[src/rtl/seven_seg_scan.sv]
// Four-digit common-anode seven-segment scanner with frame-boundary double
// buffering of value, decimal points and blanks, plus a ghost-suppression gap.
module seven_seg_scan #(
  parameter int REFRESH_DIV  = 1024,
  parameter int BLANK_CYCLES = 16
) (
  input  logic        clk,
  input  logic        rst_n,
  input  logic [15:0] value,
  input  logic [3:0]  dp_in,
  input  logic [3:0]  blank,
  input  logic        load,
  output logic        pending,
  output logic [3:0]  an,
  output logic        dp,
  output logic [6:0]  seg
);

  localparam int CW = (REFRESH_DIV > 1) ? $clog2(REFRESH_DIV) : 1;
  localparam logic [CW-1:0] LAST_C  = CW'(REFRESH_DIV - 1);
  localparam logic [CW-1:0] BLANK_C = CW'(BLANK_CYCLES);

  logic [CW-1:0] count_q, count_d;
  logic [1:0]    digit_q, digit_d;

  logic [15:0]   pend_val_q, pend_val_d;
  logic [3:0]    pend_dp_q, pend_dp_d;
  logic [3:0]    pend_blank_q, pend_blank_d;
  logic          pending_q, pending_d;

  logic [15:0]   disp_val_q, disp_val_d;
  logic [3:0]    disp_dp_q, disp_dp_d;
  logic [3:0]    disp_blank_q, disp_blank_d;

  logic [3:0]    an_q, an_d;
  logic [6:0]    seg_q, seg_d;
  logic          dp_q, dp_d;

  logic          frame_end;
  logic          lit;
  logic [3:0]    nibble;

  function automatic logic [6:0] hex7(input logic [3:0] n);
    logic [6:0] s;
    case (n)
      4'h0: s = 7'b1000000;
      4'h1: s = 7'b1111001;
      4'h2: s = 7'b0100100;
      4'h3: s = 7'b0110000;
      4'h4: s = 7'b0011001;
      4'h5: s = 7'b0010010;
      4'h6: s = 7'b0000010;
      4'h7: s = 7'b1111000;
      4'h8: s = 7'b0000000;
      4'h9: s = 7'b0010000;
      4'hA: s = 7'b0001000;
      4'hB: s = 7'b0000011;
      4'hC: s = 7'b1000110;
      4'hD: s = 7'b0100001;
      4'hE: s = 7'b0000110;
      default: s = 7'b0001110;
    endcase
    return s;
  endfunction

  // Scan position: count walks one digit slot, digit advances on each wrap.
  always_comb begin
    count_d = count_q + 1'b1;
    digit_d = digit_q;
    if (count_q == LAST_C) begin
      count_d = '0;
      digit_d = digit_q + 2'd1;
    end
  end

  assign frame_end = (digit_q == 2'd3) && (count_q == LAST_C);

  // load is a one-cycle strobe with no backpressure: a later load before the
  // frame end overwrites the pending data, and a load on the frame-end edge
  // bypasses straight into the display register.
  always_comb begin
    pend_val_d   = pend_val_q;
    pend_dp_d    = pend_dp_q;
    pend_blank_d = pend_blank_q;
    pending_d    = pending_q;
    disp_val_d   = disp_val_q;
    disp_dp_d    = disp_dp_q;
    disp_blank_d = disp_blank_q;
    if (load) begin
      pend_val_d   = value;
      pend_dp_d    = dp_in;
      pend_blank_d = blank;
      pending_d    = 1'b1;
    end
    if (frame_end) begin
      pending_d = 1'b0;
      if (load) begin
        disp_val_d   = value;
        disp_dp_d    = dp_in;
        disp_blank_d = blank;
      end else if (pending_q) begin
        disp_val_d   = pend_val_q;
        disp_dp_d    = pend_dp_q;
        disp_blank_d = pend_blank_q;
      end
    end
  end

  // Pins decode the pre-edge scan position, so they lag the counters by one cycle.
  always_comb begin
    nibble = disp_val_q[{digit_q, 2'b00} +: 4];
    lit    = (count_q >= BLANK_C) && !disp_blank_q[digit_q];
    an_d   = 4'hF;
    seg_d  = 7'h7F;
    dp_d   = 1'b1;
    if (lit) begin
      an_d  = ~(4'b0001 << digit_q);
      seg_d = hex7(nibble);
      dp_d  = ~disp_dp_q[digit_q];
    end
  end

  always_ff @(posedge clk or negedge rst_n) begin
    if (!rst_n) begin
      count_q      <= '0;
      digit_q      <= '0;
      pend_val_q   <= '0;
      pend_dp_q    <= '0;
      pend_blank_q <= '0;
      pending_q    <= 1'b0;
      disp_val_q   <= '0;
      disp_dp_q    <= '0;
      disp_blank_q <= '0;
      an_q         <= 4'hF;
      seg_q        <= 7'h7F;
      dp_q         <= 1'b1;
    end else begin
      count_q      <= count_d;
      digit_q      <= digit_d;
      pend_val_q   <= pend_val_d;
      pend_dp_q    <= pend_dp_d;
      pend_blank_q <= pend_blank_d;
      pending_q    <= pending_d;
      disp_val_q   <= disp_val_d;
      disp_dp_q    <= disp_dp_d;
      disp_blank_q <= disp_blank_d;
      an_q         <= an_d;
      seg_q        <= seg_d;
      dp_q         <= dp_d;
    end
  end

  assign pending = pending_q;
  assign an      = an_q;
  assign seg     = seg_q;
  assign dp      = dp_q;

endmodule

[config.mk]
export PLATFORM = ihp-sg13g2
export DESIGN_NAME = seven_seg_scan
export DESIGN_NICKNAME = d
export VERILOG_FILES = /design/src/rtl/seven_seg_scan.sv
export SDC_FILE = /design/constraint.sdc
export NUM_CORES = 1
export LEC_CHECK = 0
export BUFFER_PORTS_ARGS = -buffer_cell sg13g2_buf_1
export CAP_MARGIN = 20
export CORE_MARGIN = 17
export CORE_UTILIZATION = 56
export CTS_CLUSTER_SIZE = 4
export DETAILED_ROUTE_END_ITERATION = 10
export PLACE_DENSITY = 0.8
export SETUP_SLACK_MARGIN = 0.15
export SYNTH_ARGS = -nofsm -noshare
export SYNTH_HDL_FRONTEND = slang
export SYNTH_SLANG_ARGS = --single-unit
[constraint.sdc]
create_clock -name clk -period 3 [get_ports clk]
set_input_delay 0.3 -clock clk [delete_from_list [all_inputs] [get_ports clk]]
set_output_delay 0.3 -clock clk [all_outputs]
set_load 0.05 [all_outputs]
# Word level (Yosys, flattened, before mapping)
# Memories as Yosys holds them, arrays and structs flattened.
# Cells that the tools add are included.
totals:
  rom_bits: 112
  memories: 1
  inputBits: 27
  register_bits: 73
  output_inout_bits: 13
  word_cells: 45
op_classes:
  n_bitwise: 2
  order_cmp: 2
  shifts: 2
  n_mux: 16
  n_eq_ne: 2
  add_sub_neg: 2
  reduce_logical: 6
memory_table:
  columns: ["name", "depth", "width", "read_ports", "rd_ports_with_merged_regs", "write_ports", "line", "source"]
  rows:
  - ["(no name shown)", 16, 7, 1, 0, 0, "45", "case (n)"]
op_table:
  columns: ["op", "count"]
  rows:
  - ["$mux 16", 2]
  - ["$mux 4", 5]
  - ["$shiftx 16x5->4", 1]
  - ["$add 10x1->10 const B", 1]
  - ["$eq 10x10->1 const B", 1]
  - ["$ge 10x5->1 const B", 1]
  - ["$mux 10", 1]
  - ["$mux 7", 1]
  - ["$mux 1", 5]
  - ["$bmux 1 s2", 2]
  - ["$not 4->4", 1]
  - ["$reduce_bool 2->1", 2]
  - ["$shl 1x2->4 const A", 1]
  - ["$lt 2x3->1 const B", 1]
  - ["$add 2x1->2 const B", 1]
  - ["$eq 2x2->1 const B", 1]
  - ["$logic_and 1x1->1", 2]
  - ["$reduce_and 2->1", 1]
  - ["$logic_not 1->1", 1]
  - ["$not 1->1", 1]

# Longest topological paths before layout
# Gate-level depths: netlist of the first run.
depth:
  depth_word: 5
  mapped_depth: 8
  ltp_nobuf: 4

# Worst setup path after synthesis of the first run
# Ideal clock, no wire load.
synth_path:
  path_kind: "flip-flop to flip-flop"
  startpoint: "reg count_q[2]"
  endpoint: "reg disp_val_q[13]"
  n_path_buf: 2
  path_slack_ns: 1.858
  period_less_slack_ns: 1.142
  setup_ns: 0.118
  stages_incl_launch_ff: 7
  arrival_ns: 1.024
  required_time_ns: 2.882
  cell_sequence: "dfrbpq_1 > nand4_1 > nor4_2 > nand3_1 > buf_4 > buf_8 > mux2_1"
synth_via:
  elab_chain_len: 3
synth_rtl:
  columns: ["element", "line", "source"]
  rows:
  - ["from (decl)", "23", "logic [CW-1:0] count_q, count_d;"]
  - ["from (signal assigned)", "138", "count_q <= count_d;"]
  - ["$eq 10x10->1", "76", "assign frame_end = (digit_q == 2'd3) && (count_q == LAST_C);"]
  - ["$logic_and 1x1->1", "76", null]
  - ["$reduce_and 2->1 (no line)", null, null]
  - ["to (signal assigned)", "144", "disp_val_q <= disp_val_d;"]
  - ["to (decl)", "31", "logic [15:0] disp_val_q, disp_val_d;"]
# Every way passes these cells.
# A chain may end at the register's enable or synchronous reset.

# Worst setup path in the final report of the first run
layout_path:
  startpoint: "reg count_q[2]"
  endpoint: "reg disp_val_q[7]"
# Same word-level chain as after synthesis.

==> results of run 1 <==
## per-stage QoR
step / setup WS (ns) / power, mW / utilization
after global routing: 1.192 / 2.106 / 0.6529
final: 1.345 / 2.041 / 0.6529
after global placement: 1.452 / 1.394 / 0.6093
after floorplan: 1.858 / 1.366 / -
after detailed placement: 1.358 / 1.395 / 0.6093
after CTS: 1.346 / 2.054 / 0.6529
## power by group through the flow
stage | logic (mW) | registers (mW) | clock network, mW
final | 0.0552 | 1.33 | 0.659
after global routing | 0.0623 | 1.33 | 0.716
after CTS | 0.0569 | 1.33 | 0.669
after detailed placement | 0.0560 | 1.34 | 0
after global placement | 0.0559 | 1.34 | 0
after floorplan | 0.0274 | 1.34 | 0
## critical path: stages, from the launching register on
cell      delay, ns
dfrbpq_1       0.21
nand4_1        0.18
nor4_2         0.27
nand3_1        0.44
buf_1          0.26
mux2_1         0.17
## logic make-up (layout without fill, tap and decap cells)
kind of cell,Yosys count,count (layout)
mux,56,56
simple gates,42,42
xor+xnor,12,12
compound gates,15,15
buf+inv,33,106
flops,73,73
## cell type report
class	count	area [um2]	area share
sequential	73	3576	0.5555
clock buffer	17	391.9	0.06088
timing repair buffer	62	450.0	0.06990
multi-input combinational	125	1872	0.2909
inverter	20	108.9	0.01691
clock inverter	7	38.10	0.005919
## path summary, 6_finish.rpt
check / slack (ns) / from / cells past startpoint / end
max in group asynchronous: 2.03 / rst_n / 4 / count_q[8]
setup / recovery: 1.35 / count_q[2] / 5 / disp_val_q[7]
hold reg to reg: 0.30 / count_q[8] / 1 / count_q[8]
setup reg to reg: 1.35 / count_q[2] / 5 / disp_val_q[7]
min in group asynchronous: 0.26 / rst_n / 1 / pend_val_q[2]
hold / removal: 0.17 / value[9] / 2 / pend_val_q[9]
## registers in the layout, summed over array words and instances (netlist names)
name          cells
disp_val_q       16
pend_val_q       16
count_q          10
seg               7
an                4
disp_blank_q      4
disp_dp_q         4
pend_blank_q      4
pend_dp_q         4
digit_q           2
dp                1
pending           1
## per-layer routing
metal / global-route usage / wire (um) / part of all wire
Metal5: 0 / 0 / 0
Metal4: 0 / 57 / 0.0077
Metal3: 0.1088 / 3561 / 0.48
Metal2: 0.1449 / 3777 / 0.51
## cell usage in the layout (no fill, tap or decap), types with 3 or more instances in the layout
cell type   n
a21o_1      4
a221oi_1    7
buf_1      62
buf_8      16
dfrbpq_1   73
inv_1      27
mux2_1     50
mux4_1      6
nand2_1     7
nand2b_1    3
nand3_1     6
nand4_1     3
nor2_1     10
nor2b_1     6
nor3_1      3
o21ai_1     3
xnor2_1     7
xor2_1      5
==> results.sh, run 1 <==
export IMPL_dp_hpwl_um=5630
export IMPL_n_antenna_cell=0
export IMPL_cts_root_buf="buf_4"
export IMPL_synth_most_common_cell="dfrbpq_1"
export IMPL_clock_sinks=73
export IMPL_die_x_um=134.9
export IMPL_fillers=441
export IMPL_grt_overflow_total=0
export IMPL_wire_per_inst_um=24.33
export IMPL_grt_max_degree=17
export IMPL_fin_nets=326
export IMPL_maxCapViolations=0
export IMPL_ant_nets=0
export IMPL_status="finished, violations left"
export IMPL_cts_hold_buf=0
export IMPL_end_kind="flop"
export IMPL_slew_headroom=0.8335
export IMPL_numCtsBuffers=17
export IMPL_synth_cell_area_um2=5703
export IMPL_fp_coreArea_um2=9859
export IMPL_clock_path_buffers=2
export IMPL_antenna_found_initial=0
export IMPL_avgViaCountPerCell=6.063
export IMPL_clock_skew_ns=0.003531
export IMPL_synth_simple_area_share=0.06554
export IMPL_grt_pass1_vias=2053
export IMPL_synthMuxAreaShare=0.1992
export IMPL_post_route_period_util=0.5516
export IMPL_p_sw_mw=0.2836
export IMPL_setup_viol=0
export IMPL_place_area_um2=6007
export IMPL_synthTopCellsByCount="73 x dfrbpq_1, 50 x mux2_1, 20 x inv_1"
export IMPL_area_delta_synth_final_pct=12.89
export IMPL_power_density_nw_per_um2=317.1
export IMPL_yosysUniqueCellTypes=25
export IMPL_io_buffer_count=39
export IMPL_route_detailed_drc=0
export IMPL_htreeDepth=4
export IMPL_hold_ws_ns=0.1749
export IMPL_clk_pin_slew_worst_paths_ns=0.03
export IMPL_nWellTaps=0
export IMPL_dieArea_um2=18200
export IMPL_crit_type="reg -> reg"
export IMPL_fmax_ghz=0.6043
export IMPL_synth_xor_area_frac=0.03054
export IMPL_drv_fanout=1
export IMPL_drtIter0Drc=81
export IMPL_p_leak_nw=257.9
export IMPL_dominantRegCellSynth="dfrbpq_1"
export IMPL_synth_area_leaders="dfrbpq_1 63%, mux2_1 16%, mux4_1 4.0%"
export IMPL_cts_resized=0
export IMPL_vias=1843
export IMPL_clkPwrFrac=0.323
export IMPL_combinationalPowerShare=0.027
export IMPL_tns_ns=0
export IMPL_crit_fanout=8
export IMPL_clock_latency_ns=0.33
export IMPL_tightest_slew_ns=0.4175
export IMPL_num_rows=26
export IMPL_start_kind="flop"
export IMPL_final_layout_size_suffix_gt1_frac=0.05921
export IMPL_ios=40
export IMPL_violations="fanout limit"
export IMPL_synth_cells=231
export IMPL_max_vdd_ir_drop_mv=2.026
export IMPL_syn_area_per_cell_um2=24.69
export IMPL_p_int_mw=1.757
export IMPL_syn_nets=258
export IMPL_place_congestion=0.4867
export IMPL_final_hold_violation_count=0
export IMPL_design_area_um2=6437
export IMPL_hold_class="in -> reg"
export IMPL_drt_pass1_iterations=4
export IMPL_synth_compound_area_frac=0.03309
export IMPL_yosysSeqAreaShare=0.6271
export IMPL_synth_top_area_frac=0.6271
export IMPL_start_util=0.5784
export IMPL_cts_tree="built"
export IMPL_seq_power_share=0.650
export IMPL_drt_wl_total_um=7397
export IMPL_synth_seq_cells=73
export IMPL_period_needed_ns=1.655
export IMPL_rsz0062_at_grt="false"
export IMPL_post_place_cells=280
export IMPL_yosys_area_top_type="dfrbpq_1"
export IMPL_required_ns=3.22
export IMPL_cts_setup_buffers=0
export IMPL_track_usage=0.06254
export IMPL_grt_pass1_wl_um=12340
export IMPL_swShare=0.1390
export IMPL_worst_ep_arrival_time_ns=1.87
export IMPL_die_height_um=134.9
export IMPL_final_cells=304
export IMPL_ys_warn_count=1
export IMPL_synth_comb_area_leader="multiplexers"
export IMPL_drv_slew=0
(Power assumes the default switching activity.)
==> run 2, diff against run 1 <==
Settings changed: ABC_AREA set to 1, CORE_UTILIZATION 56 to 52, PLACE_DENSITY 0.8 to 0.78.
Clock period 3 ns to 1.5 ns, I/O delays scaled along.
==> run 2 against run 1 <==
The run still ends with fanout limit unresolved. Via count up 37%. Worst setup slack worse by 1.3 ns. Sequential share of layout area down 6.0 points. Clock skew up 0.0019 ns. Largest cell class unchanged. Largest power group unchanged.
==> results.sh, run 2 <==
export IMPL_status="finished, violations left"
export IMPL_violations="fanout limit"
export IMPL_cts_tree="built"
export IMPL_nWellTaps=0
export IMPL_grt_overflow_total=0
export IMPL_yosysUniqueCellTypes=22
export IMPL_start_kind="flop"
export IMPL_fp_coreArea_um2=10830
export IMPL_mostFrequentLayoutCells="105 x buf_1, 71 x dfrbpq_1, 55 x nand2_1"
export IMPL_ys_warn_count=1
export IMPL_slew_headroom=0.8980
export IMPL_synth_most_common_cell="nand2_1"
export IMPL_fin_nets=469
export IMPL_max_vdd_ir_drop_mv=7.414
export IMPL_clock_path_buffers=2
export IMPL_ios=40
export IMPL_maxCapViolations=0
export IMPL_setup_viol=0
export IMPL_final_hold_violation_count=0
export IMPL_clock_sinks=73
export IMPL_drt_pass1_iterations=4
export IMPL_dieArea_um2=19720
export IMPL_synth_cells=318
export IMPL_crit_fanout=3
export IMPL_drt_wl_total_um=10020
export IMPL_routed_top_layer="Metal4"
export IMPL_power_total_mw=4.099
export IMPL_die_height_um=140.4
export IMPL_synthTopCellsByCount="77 x nand2_1, 73 x dfrbpq_1, 34 x inv_1"
export IMPL_crit_type="reg -> reg"
export IMPL_wl_metal2_um=5526
export IMPL_grt_pass1_vias=2497
export IMPL_numCtsBuffers=17
export IMPL_final_layout_size_suffix_gt1_frac=0.1499
export IMPL_htreeDepth=4
export IMPL_post_route_period_util=0.9788
export IMPL_fmax_ghz=0.6811
export IMPL_track_usage=0.07016
export IMPL_rsz0062_at_grt="true"
export IMPL_num_rows=27
export IMPL_io_buffer_count=39
export IMPL_area_delta_synth_final_pct=22.58
export IMPL_drtIter0Drc=224
export IMPL_route_detailed_drc=0
export IMPL_vias=2518
export IMPL_syn_nets=345
export IMPL_reg2reg_depth=15
export IMPL_synth_cell_area_um2=5890
export IMPL_avgViaCountPerCell=5.633
export IMPL_required_ns=1.71
export IMPL_die_x_um=140.4
export IMPL_yosys_area_top_type="dfrbpq_1"
export IMPL_tns_ns=0
export IMPL_dominantRegCellSynth="dfrbpq_1"
export IMPL_n_antenna_cell=0
export IMPL_worst_ep_arrival_time_ns=1.68
export IMPL_hold_class="in -> reg"
export IMPL_grt_pass1_wl_um=15210
export IMPL_antenna_found_initial=0
export IMPL_tightest_slew_ns=0.2556
export IMPL_p_leak_nw=274.7
export IMPL_clock_latency_ns=0.33
export IMPL_synth_top_area_frac=0.6072
export IMPL_synth_seq_cells=73
export IMPL_yosysSeqAreaShare=0.6072
export IMPL_power_density_nw_per_um2=567.8
export IMPL_grt_max_degree=17
export IMPL_dr_wl_metal4_um=327
export IMPL_r2r_slack_ns=0.03
export IMPL_final_common_cell="buf_1"
export IMPL_drv_slew=0
export IMPL_cts_root_buf="buf_4"
export IMPL_ant_nets=0
export IMPL_reg_top3="disp_val_q (16), pend_val_q (16), count_q (10)"
export IMPL_min_path_cells=2
export IMPL_wire_per_inst_um=22.40
export IMPL_drv_fanout=1
export IMPL_wl_metal3_um=4162
export IMPL_end_kind="flop"
export IMPL_place_congestion=0.4725
export IMPL_synth_area_leaders="dfrbpq_1 61%, nand2_1 9.5%, mux2_1 7.4%"
export IMPL_start_util=0.5440
export IMPL_syn_area_per_cell_um2=18.52
export IMPL_period_needed_ns=1.468
export IMPL_clk_pin_slew_worst_paths_ns=0.03
export IMPL_clock_skew_ns=0.005420
export IMPL_dp_hpwl_um=6977
[run 2: stage by stage]
stage	util	cells	cell area, um2	worst slack, ns	hold WS [ns]
detailed placement	0.5792	380	6271	0.07198	0.2728
floorplan	-	318	5890	0.1987	0.2470
finish	0.6668	447	7220	0.03180	0.02876
global route	0.6668	447	7220	-0.05279	0.006166
CTS	0.6445	427	6978	0.1180	0.01961
global placement	0.5792	380	6271	0.1226	0.2705
[run 2: routing by layer]
layer,track usage,up-vias
Metal1,-,1351
Metal2,0.1773,1105
Metal3,0.1096,62
Metal4,0.001881,0
Metal5,0,-
[run 2: cell families after synthesis]
group                  Yosys count  share of synthesized area
flip-flops                      73                     0.6072
AND/OR/NAND/NOR                145                     0.2049
XOR/XNOR                         7                    0.01725
multiplexers                    24                    0.07394
AO/OA/AOI/OAI                   20                    0.03171
buffers and inverters           49                    0.06500
[run 2: critical path, cell delays in order, from the launching register on]
cell and delay (ns):
dfrbpq_1 0.19, nand3_1 0.14, buf_1 0.11, buf_1 0.07
buf_1 0.06, buf_1 0.06, buf_1 0.06, buf_1 0.07
buf_1 0.06, buf_1 0.07, buf_1 0.07, buf_1 0.06
buf_1 0.06, buf_2 0.08, o21ai_1 0.09, nor2b_1 0.11
[run 2: area by class of cell]
| cell class | count | area (um2) |
|---|---|---|
| inverters | 34 | 186.9 |
| repair buffers | 120 | 981.6 |
| flip-flops and latches | 73 | 3580 |
| clock inverters | 7 | 38.10 |
| fillers | 500 | 3607 |
| multi-input cells | 196 | 2041 |
| clock buffers | 17 | 391.9 |
[run 2: timing repair]
action | in CTS | in global routing
setup buffers | 23 | 20
hold endpoints to repair | 0 | 0
pin swaps | 6 | 8
resized for setup | 24 | 26
endpoints found under the setup margin | 29 | 43
hold buffers | 0 | 0
[run 2: power breakdown]
part           switching, mW  internal [mW]
combinational         0.0615         0.0569
clock                  0.507          0.817
sequential            0.0102           2.65
total                  0.579           3.52
[run 2: final timing paths]
path | from | to
min in group asynchronous | rst_n | pend_val_q[9]
worst max register to register | count_q[2] | count_q[4]
worst min-delay path | value[7] | pend_val_q[7]
worst min register to register | count_q[8] | count_q[8]
max in group asynchronous | rst_n | disp_val_q[15]
worst max-delay path | count_q[2] | count_q[4]
